==> src/rtl/sync_fifo_if.sv <==
// Byte-stream handshake between a producer/consumer pair and the FIFO.
// The master drives requests and write data; the slave returns status and read data.
interface sync_fifo_if #(
    parameter int DATA_W = 8
);
    logic              wrt_sig;
    logic              rd_sig;
    logic [DATA_W-1:0] din;
    logic              full_sig;
    logic              empty_sig;
    logic              over_flow;
    logic              under_flow;
    logic [DATA_W-1:0] dout;

    modport master (
        output wrt_sig, rd_sig, din,
        input  full_sig, empty_sig, over_flow, under_flow, dout
    );

    modport slave (
        input  wrt_sig, rd_sig, din,
        output full_sig, empty_sig, over_flow, under_flow, dout
    );
endinterface

==> src/rtl/sync_fifo_top.sv <==
// Single-clock 32x8 FIFO with registered read data and one-cycle overflow/underflow pulses.
// rst_n is synchronous and active-high: a 1 at a rising edge clears all control state.
module sync_fifo_top #(
    parameter int DATA_W = 8,
    parameter int ADDR_W = 5
) (
    input  logic        clk,
    input  logic        rst_n,
    sync_fifo_if.slave  bus
);
    localparam int DEPTH = 1 << ADDR_W;
    localparam logic [ADDR_W:0] FULL_CNT = (ADDR_W + 1)'(DEPTH);

    logic [DATA_W-1:0] mem [0:DEPTH-1];
    logic [ADDR_W-1:0] wp;
    logic [ADDR_W-1:0] rp;
    logic [ADDR_W:0]   cnt;
    logic              wr_ok;
    logic              rd_ok;

    assign bus.full_sig  = (cnt == FULL_CNT);
    assign bus.empty_sig = (cnt == '0);

    // Acceptance uses the flags of the current cycle, so a full FIFO still
    // accepts a simultaneous read and an empty one still accepts a write.
    assign wr_ok = bus.wrt_sig & ~bus.full_sig;
    assign rd_ok = bus.rd_sig  & ~bus.empty_sig;

    always_ff @(posedge clk) begin
        if (!rst_n && wr_ok) begin
            mem[wp] <= bus.din;
        end
    end

    always_ff @(posedge clk) begin
        if (rst_n) begin
            wp             <= '0;
            rp             <= '0;
            cnt            <= '0;
            bus.dout       <= '0;
            bus.over_flow  <= 1'b0;
            bus.under_flow <= 1'b0;
        end else begin
            bus.over_flow  <= bus.wrt_sig & bus.full_sig;
            bus.under_flow <= bus.rd_sig  & bus.empty_sig;
            if (wr_ok) begin
                wp <= wp + 1'b1;
            end
            if (rd_ok) begin
                bus.dout <= mem[rp];
                rp       <= rp + 1'b1;
            end
            case ({wr_ok, rd_ok})
                2'b10:   cnt <= cnt + 1'b1;
                2'b01:   cnt <= cnt - 1'b1;
                default: cnt <= cnt;
            endcase
        end
    end
endmodule

==> src/flat_wrapper.sv <==
// flat-port wrapper written by rule: the top's interface ports become plain ports
module sync_fifo_top_flat 
#(
    parameter int DATA_W = 8,
    parameter int ADDR_W = 5
)
  (clk, rst_n, bus_wrt_sig, bus_rd_sig, bus_din, bus_full_sig, bus_empty_sig, bus_over_flow, bus_under_flow, bus_dout);
  sync_fifo_if #(.DATA_W(DATA_W)) bus_i ();
  input  logic clk;
  input  logic rst_n;
  input wire logic [$bits(bus_i.wrt_sig)-1:0] bus_wrt_sig;
  input wire logic [$bits(bus_i.rd_sig)-1:0] bus_rd_sig;
  input wire logic [$bits(bus_i.din)-1:0] bus_din;
  output wire logic [$bits(bus_i.full_sig)-1:0] bus_full_sig;
  output wire logic [$bits(bus_i.empty_sig)-1:0] bus_empty_sig;
  output wire logic [$bits(bus_i.over_flow)-1:0] bus_over_flow;
  output wire logic [$bits(bus_i.under_flow)-1:0] bus_under_flow;
  output wire logic [$bits(bus_i.dout)-1:0] bus_dout;
  assign bus_i.wrt_sig = bus_wrt_sig;
  assign bus_i.rd_sig = bus_rd_sig;
  assign bus_i.din = bus_din;
  assign bus_full_sig = bus_i.full_sig;
  assign bus_empty_sig = bus_i.empty_sig;
  assign bus_over_flow = bus_i.over_flow;
  assign bus_under_flow = bus_i.under_flow;
  assign bus_dout = bus_i.dout;
  sync_fifo_top #(.DATA_W(DATA_W), .ADDR_W(ADDR_W)) u_core (.clk(clk), .rst_n(rst_n), .bus(bus_i));
endmodule
==> config.mk <==
export PLATFORM = asap7
export DESIGN_NAME = sync_fifo_top_flat
export DESIGN_NICKNAME = d
export VERILOG_FILES = /design/src/rtl/sync_fifo_if.sv /design/src/rtl/sync_fifo_top.sv /design/src/flat_wrapper.sv
export SDC_FILE = /design/constraint.sdc
export NUM_CORES = 1
export LEC_CHECK = 0
export BUFFER_PORTS_ARGS = -buffer_cell BUFx2_ASAP7_75t_R
export CAP_MARGIN = 0
export CORE_ASPECT_RATIO = 1.2
export CORE_MARGIN = 1
export CORE_UTILIZATION = 25
export CORNER = WC
export DETAILED_ROUTE_END_ITERATION = 6
export PLACE_DENSITY = 0.4
export SYNTH_ARGS = -nofsm -noshare
export SYNTH_HDL_FRONTEND = slang
export SYNTH_SLANG_ARGS = --single-unit
==> constraint.sdc <==
# times in ps, capacitances in fF
create_clock -name clk -period 625 [get_ports clk]
set_clock_uncertainty 15 [all_clocks]
set_input_delay 125 -clock clk [delete_from_list [all_inputs] [get_ports clk]]
set_output_delay 125 -clock clk [all_outputs]
set_load 1 [all_outputs]
# == Word level (Yosys, flattened, before mapping) ==
# Memory sizes are Yosys's and may differ from the RTL's. A register that Yosys moved wholly into a read port is not among the register bits.
# Index checks and enable logic that the tools add are counted.
# word_totals
register_bits,18
ramBits,256
input_bits,12
output_inout_bits,12
wordCells,26
n_memories,1
# classes
addsub,4
eq_ne,3
muxes,3
n_bitwise,6
reduce_logical,4
# mem_list
memory,depth,word_bits,read_ports,rd_clocked_by_memory_dff,write_ports,line_no,source
u_core.mem,32,8,1,1,1,sync_fifo_top.sv:14,logic [DATA_W-1:0] mem [0:DEPTH-1];
# ops
op,n
6-bit case mux with 2 select lines,1
5-bit by 1-bit adder with 5-bit output (second input constant),2
6-bit by 1-bit adder with 6-bit output (second input constant),1
6-bit == test (second input constant),1
6-bit logical NOT,1
6-bit by 1-bit subtractor with 6-bit output (second input constant),1
1-bit AND,4
2-bit by 1-bit == test with 1-bit output (second input constant),1
2-bit == test (second input constant),1
1-bit two-way mux,2
1-bit NOT,2
2-bit nonzero test,1
1-bit logical AND,1
1-bit logical NOT,1

# == Logic depth before layout (Yosys ltp) ==
# Gate-level depths: netlist of the first run.
# logic_depth
depth_word,6
mapped_depth,11
ltp_nobuf,9

# == Worst setup path after synthesis of the first run ==
# Ideal clock, no wire load.
# synth_path
kind,register -> register
startpoint,register u_core.cnt[3]
endpoint,register u_core.cnt[4]
setup_time_ps,28.2
arrival_time_ps,509.1
required_ps,581.8
path_slack_ps,72.7
stages_incl_launch_ff,12
path_buffers,2
synth_period_minus_slack_ps,552.3
path_cell_list,DFFHQNx1 -> BUFx6f -> AND5x2 -> AO21x1 -> BUFx3 -> NAND2x2 -> INVx2 -> FAx1 -> OR4x1 -> OA211x2 -> NOR2x1 -> OA21x2
# synth_between
elab_chain_cells,5
elab_cells_between_ends,12
cone_classes,add/sub (2); eq/ne (3); mux (1); bitwise (4); reduce/logical (2)
# synth_lines
item,line_no,source
from (decl),sync_fifo_top.sv:17,logic [ADDR_W:0] cnt;
from (signal assigned),sync_fifo_top.sv:54,2'b10: cnt <= cnt + 1'b1;
from (signal assigned),sync_fifo_top.sv:55,2'b01: cnt <= cnt - 1'b1;
from (signal assigned),sync_fifo_top.sv:56,default: cnt <= cnt;
6-bit == test / 6-bit logical NOT (equally long branches),"sync_fifo_top.sv:21, sync_fifo_top.sv:22",
1-bit NOT (on tied branches),"sync_fifo_top.sv:26, sync_fifo_top.sv:27",
1-bit AND (on tied branches),"sync_fifo_top.sv:26, sync_fifo_top.sv:27",
2-bit by 1-bit == test with 1-bit output / 2-bit == test (equally long branches),sync_fifo_top.sv:53,"case ({wr_ok, rd_ok})"
6-bit case mux with 2 select lines / 2-bit nonzero test (equally long branches),-,
# Several ways; a longest one is shown, not always the timed one.
# A chain may end at the register's enable or synchronous reset.

==> impl_metrics.env, run 1 <==
export IMPL_status="completed"
export IMPL_ioPinCount=24
export IMPL_clock_path_buffers=3
export IMPL_syn_to_final_growth_pct=4.618
export IMPL_final_cell_count_no_fill=1749
export IMPL_fin_crit_sh_pct=94.55
export IMPL_critPathMaxStageDelay_ps=120
export IMPL_critPathArrivalTime_ps=691
export IMPL_endpoint_kind="flop"
export IMPL_wirelength_mm=4.815
export IMPL_hold_slack_ps=10.23
export IMPL_required_ps=725
export IMPL_ctsHtreeMaxLevel=1
export IMPL_p_leak_nw=2693
export IMPL_min_path_type="primary input to flop"
export IMPL_grt_pass1_wl_mm=6.960
export IMPL_yosys_most_used_dff="DFFHQNx1"
export IMPL_yosys_area_top_type="DFFHQNx1"
export IMPL_max_freq_ghz=1.692
export IMPL_nets=1467
export IMPL_gp_congestion=0.5553
export IMPL_die_height_um=32.60
export IMPL_synth_top_cell_area_share_pct=42.14
export IMPL_slew_limit_headroom_pct=19.87
export IMPL_dp_cells=1716
export IMPL_drtIter0Drc=223
export IMPL_cts_setup_buffers=0
export IMPL_crit_fanout=82
export IMPL_ir_drop_v=0.002217
export IMPL_fin_total_pwr_mw=1.154
export IMPL_clock_sinks=282
export IMPL_dp_hpwl_mm=3.127
export IMPL_rows=113
export IMPL_yosysSeqAreaShare_pct=42.14
export IMPL_worst_slew_pin_slew_ps=256.4
export IMPL_grt_usage_pct=6.290
export IMPL_via_per_inst=7.132
export IMPL_rsz0062_at_grt="false"
export IMPL_cts_tree="done"
export IMPL_die_w_um=27.50
export IMPL_ys_seq_elements=282
export IMPL_hold_viol_final=0
export IMPL_cts_root_buf="BUFx8"
export IMPL_p_per_area_mw_per_mm2=5652
export IMPL_synth_distinct_cells=35
export IMPL_cp_cell_sequence="BUFx6f -> AND2x2 -> OA211x2 -> AO21x1 -> OR5x1 -> AND5x1 -> AO32x1"
export IMPL_diodes=0
export IMPL_start_kind="flop"
export IMPL_postSynthAreaPerCell_um2=0.1299
export IMPL_worst_skew_pair_late_latency_ps=131
export IMPL_ctsResizeCount=0
export IMPL_syn_num_nets=1515
export IMPL_vias=12473
export IMPL_yosys_warnings=1
export IMPL_cap_violations=0
export IMPL_clk_pin_slew_ps=23
export IMPL_finalCriticalPeriod_ps=591.0
export IMPL_core_um2=776.0
export IMPL_dr_pass1_iters=4
export IMPL_syn_area_um2=195.1
export IMPL_ys_async_sr_fraction_pct=0
export IMPL_drc=0
export IMPL_wl_per_cell_um=2.753
export IMPL_syn_inst=1502
export IMPL_io_buffers=23
export IMPL_dieArea_um2=896.7
export IMPL_grt_max_degree=83
export IMPL_drv_slew=0
export IMPL_layout_drive_gt1_share_pct=28.79
export IMPL_start_util_pct=25.15
export IMPL_slowest_stage="DFFHQNx3"
export IMPL_fin_util_pct=26.31
export IMPL_setup_viol=0
export IMPL_numCtsBuffers=19
export IMPL_fin_tns_setup_ps=0
export IMPL_ant_nets=0
export IMPL_hold_buffers=0
export IMPL_grt_pass1_vias=11234
export IMPL_crit_type="flop to flop"
export IMPL_overflow=0
export IMPL_synthTopCellsByArea="DFFHQNx1 (42%), AO21x1 (11%), OA21x2 (7.6%)"
cell type report:
| cell class | instances | area, um2 |
|---|---|---|
| clock inverters | 4 | 0.3645 |
| repair buffers | 54 | 4.228 |
| fillers | 3455 | 571.9 |
| multi-input cells | 1006 | 97.72 |
| well taps | 283 | 8.252 |
| clock buffers | 29 | 7.232 |
| inverters | 91 | 4.053 |
| flip-flops and latches | 282 | 82.29 |
path summary, 6_finish.rpt:
check,start,end,slack (ps),cells past startpoint
worst max-delay path,u_core.rp[0],u_core.bus.dout[7],34,7
worst min-delay path,bus_rd_sig,u_core.bus.under_flow,10,2
worst max register to register,u_core.rp[0],u_core.bus.dout[7],34,7
worst min register to register,u_core.mem[28][5],u_core.mem[28][5],81,2
cell usage after synthesis (8+ instances only):
cell / n
AND2x4: 16
OR3x1: 14
BUFx2: 78
NAND2x2: 17
NOR2x1: 144
AND2x2: 80
INVx1: 89
AO21x1: 241
OA21x2: 146
AO221x1: 8
OR4x1: 11
DFFHQNx1: 282
AO32x1: 9
AOI22x1: 27
AND3x1: 39
BUFx6f: 18
OA211x2: 57
BUFx3: 20
NAND2x1: 164
kinds of logic after synthesis:
| family | after synthesis | synth area share, % |
|---|---|---|
| flops | 282 | 42.14 |
| buf+inv | 214 | 7.779 |
| simple gates | 497 | 23.51 |
| compound gates | 502 | 25.97 |
| fa+ha+maj | 1 | 0.1046 |
| xor+xnor | 6 | 0.4932 |
cells in the final DEF (no fill, tap or decap), types with 4 or more instances in the layout:
master | netlist | layout
AOI21x1 | 4 | 4
NAND2x2 | 17 | 17
NAND2x1 | 164 | 164
BUFx16f | 0 | 16
AOI22x1 | 27 | 27
DFFHQNx1 | 282 | 280
AND3x1 | 39 | 39
AO221x1 | 8 | 8
XNOR2x2 | 6 | 6
NOR2x1 | 144 | 144
OA21x2 | 146 | 146
AO21x1 | 241 | 241
OR2x2 | 6 | 6
OR3x1 | 14 | 14
AND2x2 | 80 | 80
OA211x2 | 57 | 57
OR4x1 | 11 | 11
BUFx3 | 20 | 6
AND2x4 | 16 | 16
BUFx2 | 78 | 48
AO32x1 | 9 | 9
OAI21x1 | 4 | 4
INVx1 | 89 | 88
flip-flops by register name, indices dropped and copies added (netlist names):
signal                 cells
u_core.rp                  5
u_core.cnt                 6
u_core.mem               256
u_core.bus.over_flow       1
u_core.bus.dout            8
u_core.wp                  5
u_core.bus.under_flow      1
routing by layer:
layer / global-route usage (%) / vias to the layer above / routed length (um)
M2: 14.81 / 7095 / 2096
M1: - / 4921 / -
M7: 0 / - / 0
M6: 0 / 0 / 0
M4: 0.6411 / 66 / 161
M3: 13.59 / 391 / 2446
M5: 1.253 / 0 / 110
power breakdown:
| group | internal, mW | switching [mW] | leakage (nW) |
|---|---|---|---|
| sequential | 0.481 | 0.0234 | 903 |
| combinational | 0.136 | 0.163 | 1630 |
| clock | 0.191 | 0.157 | 159 |
| total | 0.807 | 0.344 | 2690 |
through the flow:
step / instance area (um2) / setup slack, ps
4_1_cts: 204.1 / 58.21
3_5_place_dp: 196.5 / 57.68
3_3_place_gp: 196.5 / 60.66
2_1_floorplan: 195.1 / 72.72
5_1_grt: 204.1 / 27.75
6_report: 204.1 / 34.05
critical path: cells and delay by family (launching register included):
kind | cells | cell delay [ps]
AO/OA/AOI/OAI | 3 | 137
AND/OR/NAND/NOR | 3 | 190
flip-flops | 1 | 120
buffers and inverters | 1 | 63
Note: power is estimated with default switching activity, not from simulation.
==> run 2, diff against run 1 <==
--- a/config.mk
+++ b/config.mk
@@ -8,11 +8,12 @@
 export BUFFER_PORTS_ARGS = -buffer_cell BUFx2_ASAP7_75t_R
 export CAP_MARGIN = 0
 export CORE_ASPECT_RATIO = 1.2
-export CORE_MARGIN = 1
 export CORE_UTILIZATION = 25
 export CORNER = WC
+export CTS_BUF_LIST = BUFx2_ASAP7_75t_R
 export DETAILED_ROUTE_END_ITERATION = 6
 export PLACE_DENSITY = 0.4
+export SETUP_SLACK_MARGIN = 30.0
 export SYNTH_ARGS = -nofsm -noshare
 export SYNTH_HDL_FRONTEND = slang
 export SYNTH_SLANG_ARGS = --single-unit
==> impl_metrics.env, run 2 (synthesis results as in run 1) <==
export IMPL_sw_frac_of_total_pct=32.28
export IMPL_drv_slew=0
export IMPL_ant_nets=0
export IMPL_setup_viol=0
export IMPL_largest_register_ffs=256
export IMPL_worst_skew_pair_late_latency_ps=165
export IMPL_wl_per_cell_um=2.676
export IMPL_start_util_pct=25.15
export IMPL_critPathBufInv=1
export IMPL_p_leak_nw=2641
export IMPL_required_ps=760
export IMPL_cts_tree="done"
export IMPL_top_register="u_core.mem"
export IMPL_fin_tns_setup_ps=0
export IMPL_ir_drop_v=0.001603
export IMPL_layout_drive_gt1_share_pct=32.56
export IMPL_die_w_um=27.50
export IMPL_ctsHtreeMaxLevel=2
export IMPL_critical_path_top_delay_family="simple AND/OR/NAND/NOR gates"
export IMPL_internal_power_uw=730.9
export IMPL_combPwrFrac_pct=28.3
export IMPL_slowest_stage="DFFHQNx3"
export IMPL_fin_crit_sh_pct=91.85
export IMPL_gp_congestion=0.5553
export IMPL_rows=113
export IMPL_crit_fanout=82
export IMPL_drtIter0Drc=247
export IMPL_cap_violations=0
export IMPL_critPathArrivalTime_ps=709
export IMPL_worst_slew_pin_slew_ps=241.9
export IMPL_status="completed"
export IMPL_fin_ws_ps=50.94
export IMPL_cts_root_buf="BUFx2"
export IMPL_drc=0
export IMPL_via_per_inst=7.014
export IMPL_ioPinCount=24
export IMPL_crit_type="flop to flop"
export IMPL_crit_reg2reg_launch="u_core.rp[0]"
export IMPL_startpoint="u_core.rp[0]"
export IMPL_wirelength_mm=4.899
export IMPL_place_ws_ps=57.68
export IMPL_r2r_end="u_core.bus.dout[7]"
export IMPL_crit_end="u_core.bus.dout[7]"
export IMPL_dieArea_um2=896.7
export IMPL_endpoint_kind="flop"
export IMPL_multi_input_area_um2=97.72
export IMPL_max_freq_ghz=1.742
export IMPL_slew_limit_headroom_pct=24.41
export IMPL_dp_cells=1716
export IMPL_fin_total_pwr_mw=1.083
export IMPL_final_cell_count_no_fill=1831
export IMPL_r2r_slack_ps=51
export IMPL_grt_usage_pct=6.443
export IMPL_clock_path_buffers=3
export IMPL_clk_pin_slew_ps=40
export IMPL_min_path_type="primary input to flop"
export IMPL_die_height_um=32.60
export IMPL_cp_depth=7
export IMPL_clock_sinks=282
export IMPL_ff2ff_path_depth=7
export IMPL_critPathMaxStageDelay_ps=126
export IMPL_numCtsBuffers=54
export IMPL_mostFrequentLayoutCell="DFFHQNx1"
export IMPL_vias=12842
export IMPL_finalCriticalPeriod_ps=574.1
export IMPL_pwr_share_clk_pct=25.5
export IMPL_place_area_um2=196.5
export IMPL_grt_pass1_wl_mm=7.082
export IMPL_overflow=0
export IMPL_diodes=0
export IMPL_seqCellArea_um2=82.29
export IMPL_core_um2=776.0
export IMPL_dp_hpwl_mm=3.127
export IMPL_p_seq_share_pct=46.2
export IMPL_syn_to_final_growth_pct=4.954
export IMPL_final_cell_mix="DFFHQNx1 (280), AO21x1 (241), NAND2x1 (164)"
export IMPL_io_buffers=23
export IMPL_dr_pass1_iters=3
export IMPL_cp_cell_sequence="BUFx6f -> AND2x2 -> OA211x2 -> AO21x1 -> OR5x1 -> AND5x1 -> AO32x1"
export IMPL_p_sw_uw=349.7
export IMPL_rsz0062_at_grt="false"
export IMPL_nets=1516
export IMPL_top_regs="u_core.mem: 256 flops, u_core.bus.dout: 8 flops, u_core.cnt: 6 flops"
export IMPL_start_kind="flop"
export IMPL_grt_max_degree=83
export IMPL_p_per_area_mw_per_mm2=5289
export IMPL_hold_viol_final=0
export IMPL_num_fill_cells=3531
export IMPL_stdcell_area_um2=204.8
export IMPL_grt_pass1_vias=11592
==> run 2: layout make-up <==
| type | instances | area share (%) |
|---|---|---|
| repair buffers | 68 | 2.570 |
| flip-flops and latches | 282 | 40.18 |
| clock inverters | 10 | 0.2848 |
| clock buffers | 91 | 3.239 |
| inverters | 91 | 1.979 |
| well taps | 283 | 4.030 |
| multi-input cells | 1006 | 47.71 |
==> run 2: power groups by stage <==
stage / combinational (mW) / sequential (mW) / clock [mW]
6_report: 0.306 / 0.501 / 0.276
3_3_place_gp: 0.305 / 0.519 / 0
3_5_place_dp: 0.305 / 0.519 / 0
5_1_grt: 0.325 / 0.502 / 0.303
2_1_floorplan: 0.257 / 0.513 / 0
4_1_cts: 0.307 / 0.501 / 0.285
==> run 2: metrics by stage <==
step                      utilization (%)  hold slack, ps
final                               26.39           35.85
after global routing                26.39           7.280
after CTS                           26.31           3.196
after detailed placement            25.33           80.29
after global placement              25.33           80.65
after floorplan                         -           70.91
==> run 2: worst min path at each step <==
stage | startpoint | end | cells after the start
2_1_floorplan | u_core.bus.dout[5] | u_core.bus.dout[5] | 1
3_3_place_gp | u_core.mem[26][4] | u_core.mem[26][4] | 2
3_5_place_dp | u_core.mem[28][2] | u_core.mem[28][2] | 2
4_1_cts | bus_rd_sig | u_core.bus.under_flow | 4
5_1_grt | bus_din[2] | u_core.mem[21][2] | 2
6_report | bus_din[2] | u_core.mem[21][2] | 2
==> run 2: what timing repair did <==
action | 4_1_cts | 5_1_grt
resized for setup | 0 | 0
endpoints found under the hold margin | 5 | 18
hold buffers | 6 | 4
endpoints found under the setup margin | 0 | 26
setup buffers | 0 | 4
==> run 2: layer usage <==
| metal | wire length, um | track usage [%] | vias up |
|---|---|---|---|
| M7 | 0 | 0 | - |
| M6 | 0 | 0 | 0 |
| M5 | 141 | 1.584 | 0 |
| M4 | 208 | 1.235 | 104 |
| M3 | 2461 | 13.66 | 410 |
| M2 | 2088 | 14.70 | 7276 |
| M1 | - | - | 5052 |
==> run 3, diff against run 2 <==
--- a/config.mk
+++ b/config.mk
@@ -5,15 +5,18 @@
 export SDC_FILE = /design/constraint.sdc
 export NUM_CORES = 1
 export LEC_CHECK = 0
+export ABC_AREA = 1
 export BUFFER_PORTS_ARGS = -buffer_cell BUFx2_ASAP7_75t_R
 export CAP_MARGIN = 0
 export CORE_ASPECT_RATIO = 1.2
+export CORE_MARGIN = 1.5
 export CORE_UTILIZATION = 25
 export CORNER = WC
 export CTS_BUF_LIST = BUFx2_ASAP7_75t_R
 export DETAILED_ROUTE_END_ITERATION = 6
 export PLACE_DENSITY = 0.4
 export SETUP_SLACK_MARGIN = 30.0
+export SLEW_MARGIN = 20
 export SYNTH_ARGS = -nofsm -noshare
 export SYNTH_HDL_FRONTEND = slang
 export SYNTH_SLANG_ARGS = --single-unit
==> impl_metrics.env, run 3 <==
export IMPL_yosys_most_used_dff="DFFHQNx1"
export IMPL_drtIter0Drc=227
export IMPL_layout_drive_gt1_share_pct=29.38
export IMPL_critical_path_top_delay_family="flip-flops"
export IMPL_p_leak_nw=2544
export IMPL_syn_to_final_growth_pct=4.540
export IMPL_start_kind="flop"
export IMPL_top_regs="u_core.mem: 256 flops, u_core.bus.dout: 8 flops, u_core.cnt: 6 flops"
export IMPL_multi_input_area_um2=99.71
export IMPL_grt_pass1_vias=11444
export IMPL_core_um2=780.9
export IMPL_grt_pass1_wl_mm=7.356
export IMPL_endpoint_kind="primary output"
export IMPL_required_ps=485
export IMPL_cts_tree="done"
export IMPL_critPathMaxStageDelay_ps=118
export IMPL_worst_slew_pin_slew_ps=232.6
export IMPL_mostFrequentLayoutCell="DFFHQNx1"
export IMPL_min_path_type="primary input to flop"
export IMPL_crit_fanout=5
export IMPL_cp_depth=4
export IMPL_yosys_area_top_type="DFFHQNx1"
export IMPL_wl_per_cell_um=2.806
export IMPL_cts_root_buf="BUFx2"
export IMPL_worst_skew_pair_late_latency_ps=166
export IMPL_slowest_stage="DFFHQNx1"
export IMPL_synthTopCellsByCount="DFFHQNx1 (282), AO21x1 (275), NOR2x1 (256)"
export IMPL_dp_cells=1707
export IMPL_cp_cell_sequence="AND2x4 -> NAND2x2 -> NOR2x1 -> BUFx2"
export IMPL_ioPinCount=24
export IMPL_ant_nets=0
export IMPL_min_delay_path_depth=3
export IMPL_ff2ff_path_depth=9
export IMPL_grt_max_degree=76
export IMPL_fin_tns_setup_ps=0
export IMPL_seqCellArea_um2=82.29
export IMPL_ir_drop_v=0.001536
export IMPL_overflow=0
export IMPL_syn_inst=1479
export IMPL_clock_path_buffers=3
export IMPL_numCtsBuffers=51
export IMPL_dp_hpwl_mm=3.236
export IMPL_r2r_slack_ps=76
export IMPL_ctsResizeCount=0
export IMPL_p_per_area_mw_per_mm2=5695
export IMPL_synth_top_cell_area_share_pct=41.63
export IMPL_ys_async_sr_fraction_pct=0
export IMPL_setup_viol=0
export IMPL_drv_slew=0
export IMPL_diodes=0
export IMPL_synthTopCellsByArea="DFFHQNx1 (42%), AO21x1 (12%), NOR2x1 (11%)"
export IMPL_clk_pin_slew_ps=40
export IMPL_slew_limit_headroom_pct=27.32
export IMPL_top_register="u_core.mem"
export IMPL_start_util_pct=25.29
export IMPL_yosysSeqAreaShare_pct=41.63
export IMPL_final_cell_count_no_fill=1811
export IMPL_die_height_um=33.79
export IMPL_nets=1507
export IMPL_dieArea_um2=968.4
export IMPL_syn_num_nets=1492
export IMPL_crit_reg2reg_launch="u_core.rp[0]"
export IMPL_via_per_inst=7.076
export IMPL_max_freq_ghz=1.813
export IMPL_io_buffers=23
export IMPL_crit_type="flop to primary output"
export IMPL_grt_usage_pct=6.199
export IMPL_drc=0
export IMPL_yosys_warnings=1
export IMPL_startpoint="u_core.cnt[3]"
export IMPL_gp_congestion=0.5350
export IMPL_ctsHtreeMaxLevel=2
export IMPL_clock_sinks=282
export IMPL_rows=113
export IMPL_dr_pass1_iters=4
export IMPL_synth_distinct_cells=38
export IMPL_finalCriticalPeriod_ps=551.7
export IMPL_postSynthAreaPerCell_um2=0.1336
export IMPL_critPathArrivalTime_ps=412
export IMPL_die_w_um=28.66
export IMPL_ys_seq_elements=282
export IMPL_largest_register_ffs=256
export IMPL_syn_area_um2=197.5
export IMPL_status="completed"
export IMPL_wirelength_mm=5.082
export IMPL_hold_viol_final=0
export IMPL_worstHoldStart="bus_din[2]"
export IMPL_hold_slack_ps=25.27
export IMPL_critPathBufInv=1
export IMPL_vias=12815
export IMPL_cap_violations=0
export IMPL_num_fill_cells=3548
export IMPL_synth_most_common_cell="DFFHQNx1"
export IMPL_fin_crit_sh_pct=88.27
export IMPL_rsz0062_at_grt="false"
export IMPL_final_cell_mix="DFFHQNx1 (279), AO21x1 (275), NOR2x1 (256)"
run 3: cell count changes after synthesis, moves of 22 or more:
cell,previous run,this run
NAND2x1,164,60
NOR2x1,144,256
AND2x2,80,7
OA21x2,146,89
INVx1,89,67
AOI22x1,27,1
AO21x2,0,108
NOR2x2,0,27
AOI21x1,4,54
AO21x1,241,275
AND3x1,39,12
OA211x2,57,9
run 3: path summary, 6_finish.rpt:
kind / end
setup reg to reg: u_core.bus.dout[6]
hold / removal: u_core.mem[27][2]
hold reg to reg: u_core.wp[4]
setup / recovery: bus_full_sig
run 3: power by group:
part / switching, mW / internal (mW)
sequential: 0.0370 / 0.498
clock: 0.155 / 0.103
combinational: 0.197 / 0.184
total: 0.389 / 0.785
run 3: kinds of logic (layout without fill, tap and decap cells):
family / count (synthesis) / count (layout) / share of synthesized area (%)
fa+ha+maj: 1 / 1 / 0.1033
simple gates: 418 / 418 / 20.00
xor+xnor: 6 / 6 / 0.4872
buf+inv: 183 / 232 / 7.890
flops: 282 / 282 / 41.63
compound gates: 589 / 589 / 29.89
run 3: worst reg2reg max path: stages (launching register included):
cell	delay (ps)
DFFHQNx3	130
BUFx5	103
AO21x1	81
AO21x1	36
OA21x2	29
AOI21x1	20
OAI21x1	26
AOI21x1	27
NOR2x1	29
AOI21x1	20
run 3: area by class of cell:
cell class / count / share of cell area, %
sequential: 282 / 39.85
tap: 283 / 3.996
timing repair buffer: 71 / 3.001
multi-input combinational: 1014 / 48.29
inverter: 74 / 1.822
clock buffer: 83 / 2.930
clock inverter: 4 / 0.1130
run 3: layer usage:
metal | part of all wire (%) | routed length (um) | GRT usage (%)
M7 | 0 | 0 | 0
M4 | 4.4 | 226 | 1.299
M3 | 50 | 2536 | 12.93
M2 | 44 | 2214 | 14.52
M5 | 2.0 | 104 | 1.223
M6 | 0 | 0 | 0
run 3: timing repair:
action | 4_1_cts | 5_1_grt
endpoints found under the hold margin | 7 | 8
setup buffers | 0 | 2
hold buffers | 6 | 5
endpoints found under the setup margin | 0 | 2
run 3: stage by stage:
step	utilization (%)	total power [mW]	setup WS (ps)	area, um2
global route	26.44	1.228	30.57	206.5
CTS	26.28	1.186	43.76	205.2
detailed placement	25.42	0.9376	85.36	198.5
global placement	25.37	0.9385	87.21	198.2
finish	26.44	1.176	73.31	206.5
floorplan	-	0.8726	101.3	197.5
